==> config.mk <==
export PLATFORM = ihp-sg13g2
export DESIGN_NAME = tank_actuator_ctrl
export DESIGN_NICKNAME = d
export VERILOG_FILES = /design/src/rtl/tank_actuator_ctrl.sv
export SDC_FILE = /design/constraint.sdc
export NUM_CORES = 1
export LEC_CHECK = 0
export BUFFER_PORTS_ARGS = -buffer_cell sg13g2_buf_2
export CAP_MARGIN = 20
export CORE_MARGIN = 22
export CORE_UTILIZATION = 60
export CTS_CLUSTER_SIZE = 8
export DETAILED_ROUTE_END_ITERATION = 10
export GPL_ROUTABILITY_DRIVEN = 1
export PLACE_DENSITY = 0.86
export SLEW_MARGIN = 10
export SYNTH_ARGS = -nofsm -noshare
export SYNTH_HDL_FRONTEND = slang
export SYNTH_SLANG_ARGS = --single-unit
==> constraint.sdc <==
create_clock -name clk -period 1.9 [get_ports clk]
set_input_delay 0.38 -clock clk [delete_from_list [all_inputs] [get_ports clk]]
set_output_delay 0.38 -clock clk [all_outputs]
set_load 0.01 [all_outputs]
==> src/rtl/tank_actuator_ctrl.sv <==
// Tank actuator controller: debounced level probes and a one-hot Moore FSM driving valve, mixer and drain.
// Optional fill watchdog is built only when TANK_FILL_TIMEOUT_EN is defined.
module tank_actuator_ctrl #(
  parameter int unsigned DEB_CYC  = 4,
  parameter int unsigned FILL_TMO = 1000,
  parameter int unsigned MIX_CYC  = 16
) (
  input  logic clk,
  input  logic reset,
  input  logic Ve,
  input  logic Mist,
  input  logic Limp,
  input  logic nv1_raw,
  input  logic nv0_raw,
  input  logic fault_clr,
  output logic Nv1,
  output logic Nv0,
  output logic valve_drv,
  output logic mixer_drv,
  output logic drain_drv,
  output logic fault
);

  localparam int unsigned DEB_W = 8;
  localparam int unsigned MIX_W = 8;

  // Parameter range guard, evaluated at elaboration.
  if (DEB_CYC < 1 || DEB_CYC > 255 || MIX_CYC < 1 || MIX_CYC > 255 ||
      FILL_TMO < 1 || FILL_TMO > 65535) begin : g_bad_param
    $error("tank_actuator_ctrl: parameter out of range");
  end

  typedef enum logic [4:0] {
    IDLE  = 5'b00001,
    FILL  = 5'b00010,
    MIX   = 5'b00100,
    CLEAN = 5'b01000,
    FAULT = 5'b10000
  } state_t;

  state_t state;
  state_t state_nxt;

  logic [1:0]       sync1;
  logic [1:0]       sync2;
  logic [1:0]       lvl;
  logic [DEB_W-1:0] deb_cnt [2];
  logic [MIX_W-1:0] mix_cnt;
  logic             mix_done;
  logic             fill_tmo;
  logic             full;
  logic             empty;
  logic             incons;

  // Probe synchronizers and per-probe stability counters; index 1 = high probe, 0 = low probe.
  always_ff @(posedge clk or negedge reset) begin
    if (!reset) begin
      sync1      <= '0;
      sync2      <= '0;
      lvl        <= '0;
      deb_cnt[0] <= '0;
      deb_cnt[1] <= '0;
    end else begin
      sync1 <= {nv1_raw, nv0_raw};
      sync2 <= sync1;
      for (int i = 0; i < 2; i++) begin
        if (sync2[i] == lvl[i]) begin
          deb_cnt[i] <= '0;
        end else if (deb_cnt[i] == DEB_W'(DEB_CYC - 1)) begin
          lvl[i]     <= sync2[i];
          deb_cnt[i] <= '0;
        end else begin
          deb_cnt[i] <= deb_cnt[i] + DEB_W'(1);
        end
      end
    end
  end

  assign Nv1    = lvl[1];
  assign Nv0    = lvl[0];
  assign full   = lvl[1] & lvl[0];
  assign empty  = ~lvl[1] & ~lvl[0];
  assign incons = lvl[1] & ~lvl[0];

  // Mixer dwell counter; zero everywhere outside MIX so it restarts on each entry.
  always_ff @(posedge clk or negedge reset) begin
    if (!reset) begin
      mix_cnt <= '0;
    end else if (state != MIX) begin
      mix_cnt <= '0;
    end else if (!mix_done) begin
      mix_cnt <= mix_cnt + MIX_W'(1);
    end
  end

  assign mix_done = (mix_cnt == MIX_W'(MIX_CYC - 1));

`ifdef TANK_FILL_TIMEOUT_EN
  localparam int unsigned TMO_W = 16;

  logic [TMO_W-1:0] fill_cnt;

  // Fill watchdog: fires on the FILL_TMO-th consecutive FILL cycle.
  always_ff @(posedge clk or negedge reset) begin
    if (!reset) begin
      fill_cnt <= '0;
    end else if (state != FILL) begin
      fill_cnt <= '0;
    end else if (!fill_tmo) begin
      fill_cnt <= fill_cnt + TMO_W'(1);
    end
  end

  assign fill_tmo = (fill_cnt == TMO_W'(FILL_TMO - 1));
`else
  assign fill_tmo = 1'b0;
`endif

  always_ff @(posedge clk or negedge reset) begin
    if (!reset) begin
      state <= IDLE;
    end else begin
      state <= state_nxt;
    end
  end

  // Next state; an inconsistent level overrides every other transition.
  always_comb begin
    state_nxt = state;
    case (state)
      IDLE: begin
        if (Ve && !full) begin
          state_nxt = FILL;
        end else if (Mist) begin
          state_nxt = MIX;
        end else if (Limp && !empty) begin
          state_nxt = CLEAN;
        end
      end
      FILL: begin
        if (full || !Ve) begin
          state_nxt = IDLE;
        end else if (fill_tmo) begin
          state_nxt = FAULT;
        end
      end
      MIX: begin
        if (mix_done && !Mist) begin
          state_nxt = IDLE;
        end
      end
      CLEAN: begin
        if (empty || !Limp) begin
          state_nxt = IDLE;
        end
      end
      FAULT: begin
        if (fault_clr && !incons) begin
          state_nxt = IDLE;
        end
      end
      default: state_nxt = IDLE;
    endcase
    if (incons) begin
      state_nxt = FAULT;
    end
  end

  // Moore decode; one-hot encoding makes each drive a single state flop.
  always_comb begin
    valve_drv = 1'b0;
    mixer_drv = 1'b0;
    drain_drv = 1'b0;
    fault     = 1'b0;
    case (state)
      FILL:    valve_drv = 1'b1;
      MIX:     mixer_drv = 1'b1;
      CLEAN:   drain_drv = 1'b1;
      FAULT:   fault     = 1'b1;
      default: ;
    endcase
  end

endmodule
## Word-level counts from Yosys, hierarchy flattened

Cells that the tools add are included.

- Reductions and logical operators: 15
- Eq/ne operators: 17
- $add $sub $neg: 3
- Muxes and demuxes: 19
- Bitwise gates (word level): 7

Operators by type and width:

| operator | count |
|---|---|
| $mux W8 | 6 |
| $mux W5 | 8 |
| $pmux W5 S5 | 1 |
| $add A8 B1 Y8 const B | 3 |
| $eq A8 B2 Y1 const B | 2 |
| $ne A3 B3 Y1 const B | 4 |
| $eq A8 B4 Y1 const B | 1 |
| $logic_not A1 Y1 | 6 |
| $eq A5 B1 Y1 const B | 1 |
| $eq A5 B2 Y1 const B | 1 |
| $eq A5 B3 Y1 const B | 1 |
| $eq A5 B4 Y1 const B | 1 |
| $eq A5 B5 Y1 const B | 1 |
| $ne A5 B3 Y1 const B | 1 |
| $ne A5 B5 Y1 const B | 1 |
| $reduce_and A5 Y1 | 1 |
| $logic_and A1 B1 Y1 | 4 |
| $mux W1 | 4 |
| $not A1 Y1 | 4 |
| $reduce_and A2 Y1 | 2 |
| $and A1 B1 Y1 | 3 |
| $eq A1 B1 Y1 | 2 |
| $logic_or A1 B1 Y1 | 2 |
| $ne A2 B1 Y1 const B | 1 |

- Logic and storage cells: 69
- Flip-flop bits (word level): 35

## Logic depth before layout (Yosys ltp)

Gate-level depths: netlist of run 1.

- Depth in word-level cells: 9
- Mapped depth: 6
- Mapped depth without buffers: 5

## Worst setup path before layout of run 1

Ideal clock, no wire load.

- Path kind: register to register
- Start: register mix_cnt[4]
- End: register state[3]
- Clock period less this slack: 0.951 ns
- Data required time: 1.774 ns
- Path slack: 0.949 ns
- Library setup time: 0.126 ns
- Stages on the path, launching flop included: 5
- Path buffers: 0
- Data arrival time: 0.824 ns
- Cells stage by stage: dfrbpq_1 -> nor4_2 -> nand3b_1 -> a221oi_1 -> o21ai_1

- Word-level cells in the longest chain between the ends: 4

RTL lines:

| what | line | RTL |
|---|---|---|
| from (decl) | 48 | `logic [MIX_W-1:0] mix_cnt;` |
| from (signal assigned) | 92 | `mix_cnt <= mix_cnt + MIX_W'(1);` |
| $eq A8 B4 Y1 | 96 | `assign mix_done = (mix_cnt == MIX_W'(MIX_CYC - 1));` |
| $logic_and A1 B1 Y1 | 148 | `if (mix_done && !Mist) begin` |
| $ne A3 B3 Y1 (no source line) | - |  |
| $reduce_and A5 Y1 (no source line) | - |  |
| to (signal assigned) | 123 | `state <= state_nxt;` |
| to (decl) | 41 | `state_t state;` |

Every way passes these cells.
A chain may end at the register's enable or synchronous reset.

## Worst setup path after layout of run 1

- Start: register state[3]
- End: output port fault

- Word-level cells in the longest chain between the ends: 2

RTL lines:

| what | line | RTL |
|---|---|---|
| $eq A5 B5 Y1 | 175 | `case (state)` |
| $mux W1 | 175 |  |
| to (decl) | 21 | `output logic fault` |

Every way passes these cells.

==> flow_summary.yaml, run 1 <==
run_status:
  outcome: "finished, final reports clean"
sta:
  fmax_ghz: 0.779
  timing.final.crit_share: 0.675
  drv_slew: 0
  finalSetupViolCount: 0
  setup-tns-final_ns: 0
  slew_headroom: 0.863
  rsz0062_at_grt: "false"
  timing.final.hold_violations: 0
  fin_crit_ns: 1.28
  finalClockSkew_ns: 0.00509
  drv_fanout: 0
  whs_ns: 0.198
  tightest_slew_ns: 0.343
synthesis:
  synth_xor_area_frac: 0.0897
  syn_area_per_cell_sq_um: 18.6
  synth-simple-area-share: 0.255
  synth_mux_area_frac: 0.0125
  synthesis.nets: 165
  synth-seq-cells: 35
  yosys.cell_types.count: 22
  synth_warnings: 1
  ys_seq_area_frac: 0.588
  synth_compound_area_frac: 0.0423
  synth_comb_area_leader: "simple AND/OR/NAND/NOR gates"
  syn_area_sq_mm: 0.00291
  synth_cells: 157
global_route:
  grt_max_degree: 9
  overflow: 0
  grt_pass1_vias: 1172
  grt_use_total: 0.0492
  antenna_found_initial: 0
  grt_pass1_wl_microns: 6960
clock_tree:
  clkLatencyLatePin_ns: 0.21
  cts_tree: "built"
  path_clk_slew_ns: 0.04
  cts_made_buffers: 9
  cts_resized: 0
  clk_path_buf_depth: 2
  cts_root_buffer: "buf_4"
  cts.sinks: 35
  cts_max_level: 3
  cts-hold-fix-buffers: 0
  post-cts-setup-buffer-count: 0
pwr:
  peakVddDrop_mv: 4.35
  leakage_nw: 111
  pwr_density_cell_mw_per_mm2: 575
cells_and_area:
  final_util: 0.681
  area_delta_synth_final_pct: 10.6
  nNetsFinal: 194
  fillers: 221
  antenna-diode-count: 0
  layout-drive-gt1-share: 0.122
  layout_commonest_cell: "dfrbpq_1"
  layout_common_cells: "dfrbpq_1 (35), nor2_1 (27), nand2_1 (14), buf_2 (13), xor2_1 (11)"
placement:
  numPortBuffers: 13
  dp_hpwl_microns: 3060
  gp_congestion: 0.490
setup_path:
  worstPathMaxFanout: 5
  crit_type: "flip-flop to output port"
  start_kind: "flip-flop"
  crit_arrival_ns: 0.90
  cp_data_required_time_ns: 1.52
  end_kind: "output port"
route:
  routed_wl_microns: 4050
  drc: 0
  vias_per_cell: 6.30
  wl_per_cell_microns: 21.4
  postRouteAntennaNets: 0
  via_count: 1190
  drt-initial-drc-count: 37
  first_pass_iters: 4
die:
  fp-row-count: 18
  taps: 0
  core-area_sq_mm: 0.00474
  die_height_microns: 114
  die_w_microns: 114
  ios: 14
  start_util: 0.615
  die_area_sq_mm: 0.0129
hold_path:
  hp-class: "flip-flop to flip-flop"
job:
  cap_violations: 0
==> metrics by stage <==
step / cells / cell area [sq um] / power, mW / setup WS [ns]
floorplan: 157 / 2910 / 1.41 / 0.949
global placement: 175 / 3070 / 1.50 / 0.857
detailed placement: 175 / 3070 / 1.52 / 0.831
CTS: 189 / 3220 / 1.86 / 0.616
global route: 189 / 3220 / 1.94 / 0.535
finish: 189 / 3220 / 1.85 / 0.617
==> state kept, by name (all words and copies together) (netlist names) <==
signal and flops:
deb_cnt 16, sync2 2, state 5, mix_cnt 8, sync1 2, lvl 2
==> where the power goes <==
group	switching, mW	internal [mW]	total [mW]
combinational	0.158	0.129	0.287
clock	0.169	0.181	0.350
sequential	0.0817	1.14	1.22
==> cell families (layout without fill, tap and decap cells) <==
| family | count (synthesis) | after routing |
|---|---|---|
| xor+xnor | 18 | 18 |
| mux | 2 | 2 |
| buf+inv | 6 | 38 |
| simple gates | 84 | 84 |
| flops | 35 | 35 |
| compound gates | 12 | 12 |
==> layout make-up <==
| type | count | area [sq um] | share of cell area |
|---|---|---|---|
| sequential | 35 | 1710 | 0.532 |
| timing repair buffer | 19 | 161 | 0.0501 |
| clock inverter | 5 | 27.2 | 0.00844 |
| multi-input combinational | 116 | 1160 | 0.361 |
| clock buffer | 9 | 131 | 0.0405 |
| inverter | 5 | 27.2 | 0.00844 |
==> worst paths after layout <==
check,end,cells after the start,slack (ns),startpoint
min in group asynchronous,sync1[1],1,0.39,reset
worst min-delay path,sync2[1],0,0.20,sync1[1]
worst max-delay path,fault,3,0.62,state[3]
worst min register to register,sync2[1],0,0.20,sync1[1]
max in group asynchronous,lvl[0],3,1.06,reset
worst max register to register,state[3],4,0.82,mix_cnt[4]
==> synthesized netlist by cell type <==
master	instances	area, sq um
dfrbpq_1	35	1710
nor2_1	27	196
nand2_1	14	102
xor2_1	11	160
a21oi_1	8	72.6
nand3_1	8	72.6
xnor2_1	7	102
nand2b_1	6	54.4
nor2b_1	6	54.4
nor3_1	6	54.4
inv_1	5	27.2
nand4_1	5	54.4
nor4_1	5	54.4
and4_1	3	43.5
a221oi_1	2	29.0
mux2_1	2	36.3
nand3b_1	2	25.4
a21o_1	1	12.7
buf_2	1	9.07
nor4_2	1	21.8
o21ai_1	1	9.07
or2_1	1	9.07
==> critical path: stages, from the launching register on <==
cell	delay (ns)
dfrbpq_1	0.21
nand2b_1	0.15
nor3_1	0.19
buf_2	0.14
==> metal layers <==
layer   GRT usage  wire, microns
Metal5          0              0
Metal4          0             78
Metal3     0.0704           1660
Metal2      0.135           2310
(Power assumes the default switching activity.)
==> inputs of run 2 (changes only) <==
CORE_UTILIZATION = 52   (was 60)
PLACE_DENSITY = 0.79   (was 0.86)
clock period = 1.1 ns   (was 1.9 ns; I/O delays follow)
==> run 2 against run 1 <==
First-iteration DRC count up 51%. Core utilization decreased by 6.1 points. Via count increased by 1.0%. Cell count is 3.2% higher. Worst hold slack got worse by 0.11 ns. Setup slack got worse by 0.60 ns. Non-clock buffer count up 6. Highest routed layer unchanged.
==> flow_summary.yaml, run 2 (same netlist as run 1, synthesis figures left out) <==
global_route:
  grt_pass1_wl_microns: 7540
  antenna_found_initial: 0
  overflow: 0
  grt_use_total: 0.0491
  grt_pass1_vias: 1244
  grt_max_degree: 9
sta:
  finalClockSkew_ns: 0.00582
  fin_crit_ns: 1.08
  slew_headroom: 0.872
  timing.final.hold_violations: 0
  rsz0062_at_grt: "true"
  drv_fanout: 0
  setup-tns-final_ns: 0
  drv_slew: 0
  finalSetupViolCount: 0
  timing.final.crit_share: 0.983
  fmax_ghz: 0.925
  worst_slack_ns: 0.0189
  tightest_slew_ns: 0.321
  whs_ns: 0.0889
setup_path:
  crit_arrival_ns: 0.86
  cp_data_required_time_ns: 0.88
  start_kind: "flip-flop"
  slowest_delay_ns: 0.21
  worstPathMaxFanout: 5
  end_kind: "output port"
  crit_slowest_cell: "dfrbpq_2"
  worstPathCellList: "nand2b_2 > nor3_2 > buf_2"
  crit_type: "flip-flop to output port"
cells_and_area:
  layout_common_cells: "dfrbpq_1 (31), nor2_1 (27), nand2_1 (14), buf_2 (13), buf_1 (12)"
  area_delta_synth_final_pct: 13.6
  max_flop_register: "deb_cnt"
  fillers: 271
  antenna-diode-count: 0
  largest_reg_flops: 16
  reg_top3: "deb_cnt: 16 flops, mix_cnt: 8 flops, state: 5 flops"
  layout_commonest_cell: "dfrbpq_1"
  stdcell_count: 195
  regArea_sq_mm: 0.00172
  nNetsFinal: 200
  multiInputGateArea_sq_mm: 0.00120
  layout-drive-gt1-share: 0.164
clock_tree:
  cts_max_level: 3
  clkLatencyLatePin_ns: 0.22
  cts.sinks: 35
  cts-hold-fix-buffers: 0
  cts_root_buffer: "buf_4"
  path_clk_slew_ns: 0.04
  cts_tree: "built"
  clk_path_buf_depth: 2
  cts_made_buffers: 9
pwr:
  leakage_nw: 142
  peakVddDrop_mv: 9.27
  pwr_density_cell_mw_per_mm2: 998
route:
  wl_per_cell_microns: 24.1
  drt-initial-drc-count: 56
  routed_wl_microns: 4700
  first_pass_iters: 4
  postRouteAntennaNets: 0
  drc: 0
  via_count: 1202
  vias_per_cell: 6.16
hold_path:
  hp-class: "primary input to flip-flop"
placement:
  dp_hpwl_microns: 3470
  numPortBuffers: 13
  dp_cells: 178
  pre_cts_ws_ns: 0.104
  gp_congestion: 0.491
die:
  ios: 14
  die_w_microns: 119
  fp-row-count: 19
  die_height_microns: 119
  die_area_sq_mm: 0.0141
  core-area_sq_mm: 0.00534
  taps: 0
  start_util: 0.545
run_status:
  outcome: "finished, final reports clean"
job:
  cap_violations: 0
-- run 2: what timing repair did --
item	in CTS	in global routing
setup endpoints to repair	2	8
pin swaps	0	2
resized for setup	2	7
setup buffers	0	3
-- run 2: layout make-up --
cell class	count	area share
clock buffers	9	0.0395
clock inverters	5	0.00822
inverters	5	0.00877
multi-input cells	116	0.362
flip-flops and latches	35	0.520
repair buffers	25	0.0619
-- run 2: worst max-delay path: cells and delay by family (launching register included) --
kind          cells  cell delay, ns
buf+inv           1            0.13
simple gates      2            0.30
flops             1            0.21
-- run 2: where the power goes --
part	total, mW	switching (mW)	internal [mW]
Combinational	0.574	0.316	0.258
Sequential	2.12	0.151	1.97
Clock	0.609	0.296	0.313
-- run 2: routing by layer --
metal | wire length (microns) | vias to the layer above | global-route usage | part of all wire
Metal1 | - | 638 | - | -
Metal2 | 2710 | 539 | 0.129 | 0.58
Metal3 | 1920 | 25 | 0.0744 | 0.41
Metal4 | 67 | 0 | 0 | 0.014
Metal5 | 0 | - | 0 | 0
-- run 2: final timing paths --
kind,start,end,slack [ns],cells past startpoint
setup / recovery,state[3],fault,0.02,3
hold / removal,nv1_raw,sync1[1],0.09,1
setup reg to reg,mix_cnt[3],state[0],0.08,4
hold reg to reg,sync1[1],sync2[1],0.20,0
max in group asynchronous,reset,deb_cnt[10],0.57,2
min in group asynchronous,reset,deb_cnt[7],0.24,1
-- run 2: per-stage QoR --
stage	area (sq um)	power, mW	utilization
after floorplan	2910	2.43	-
after global placement	3090	2.60	0.578
after detailed placement	3090	2.64	0.578
after CTS	3260	3.27	0.611
after global routing	3310	3.46	0.620
final	3310	3.31	0.620
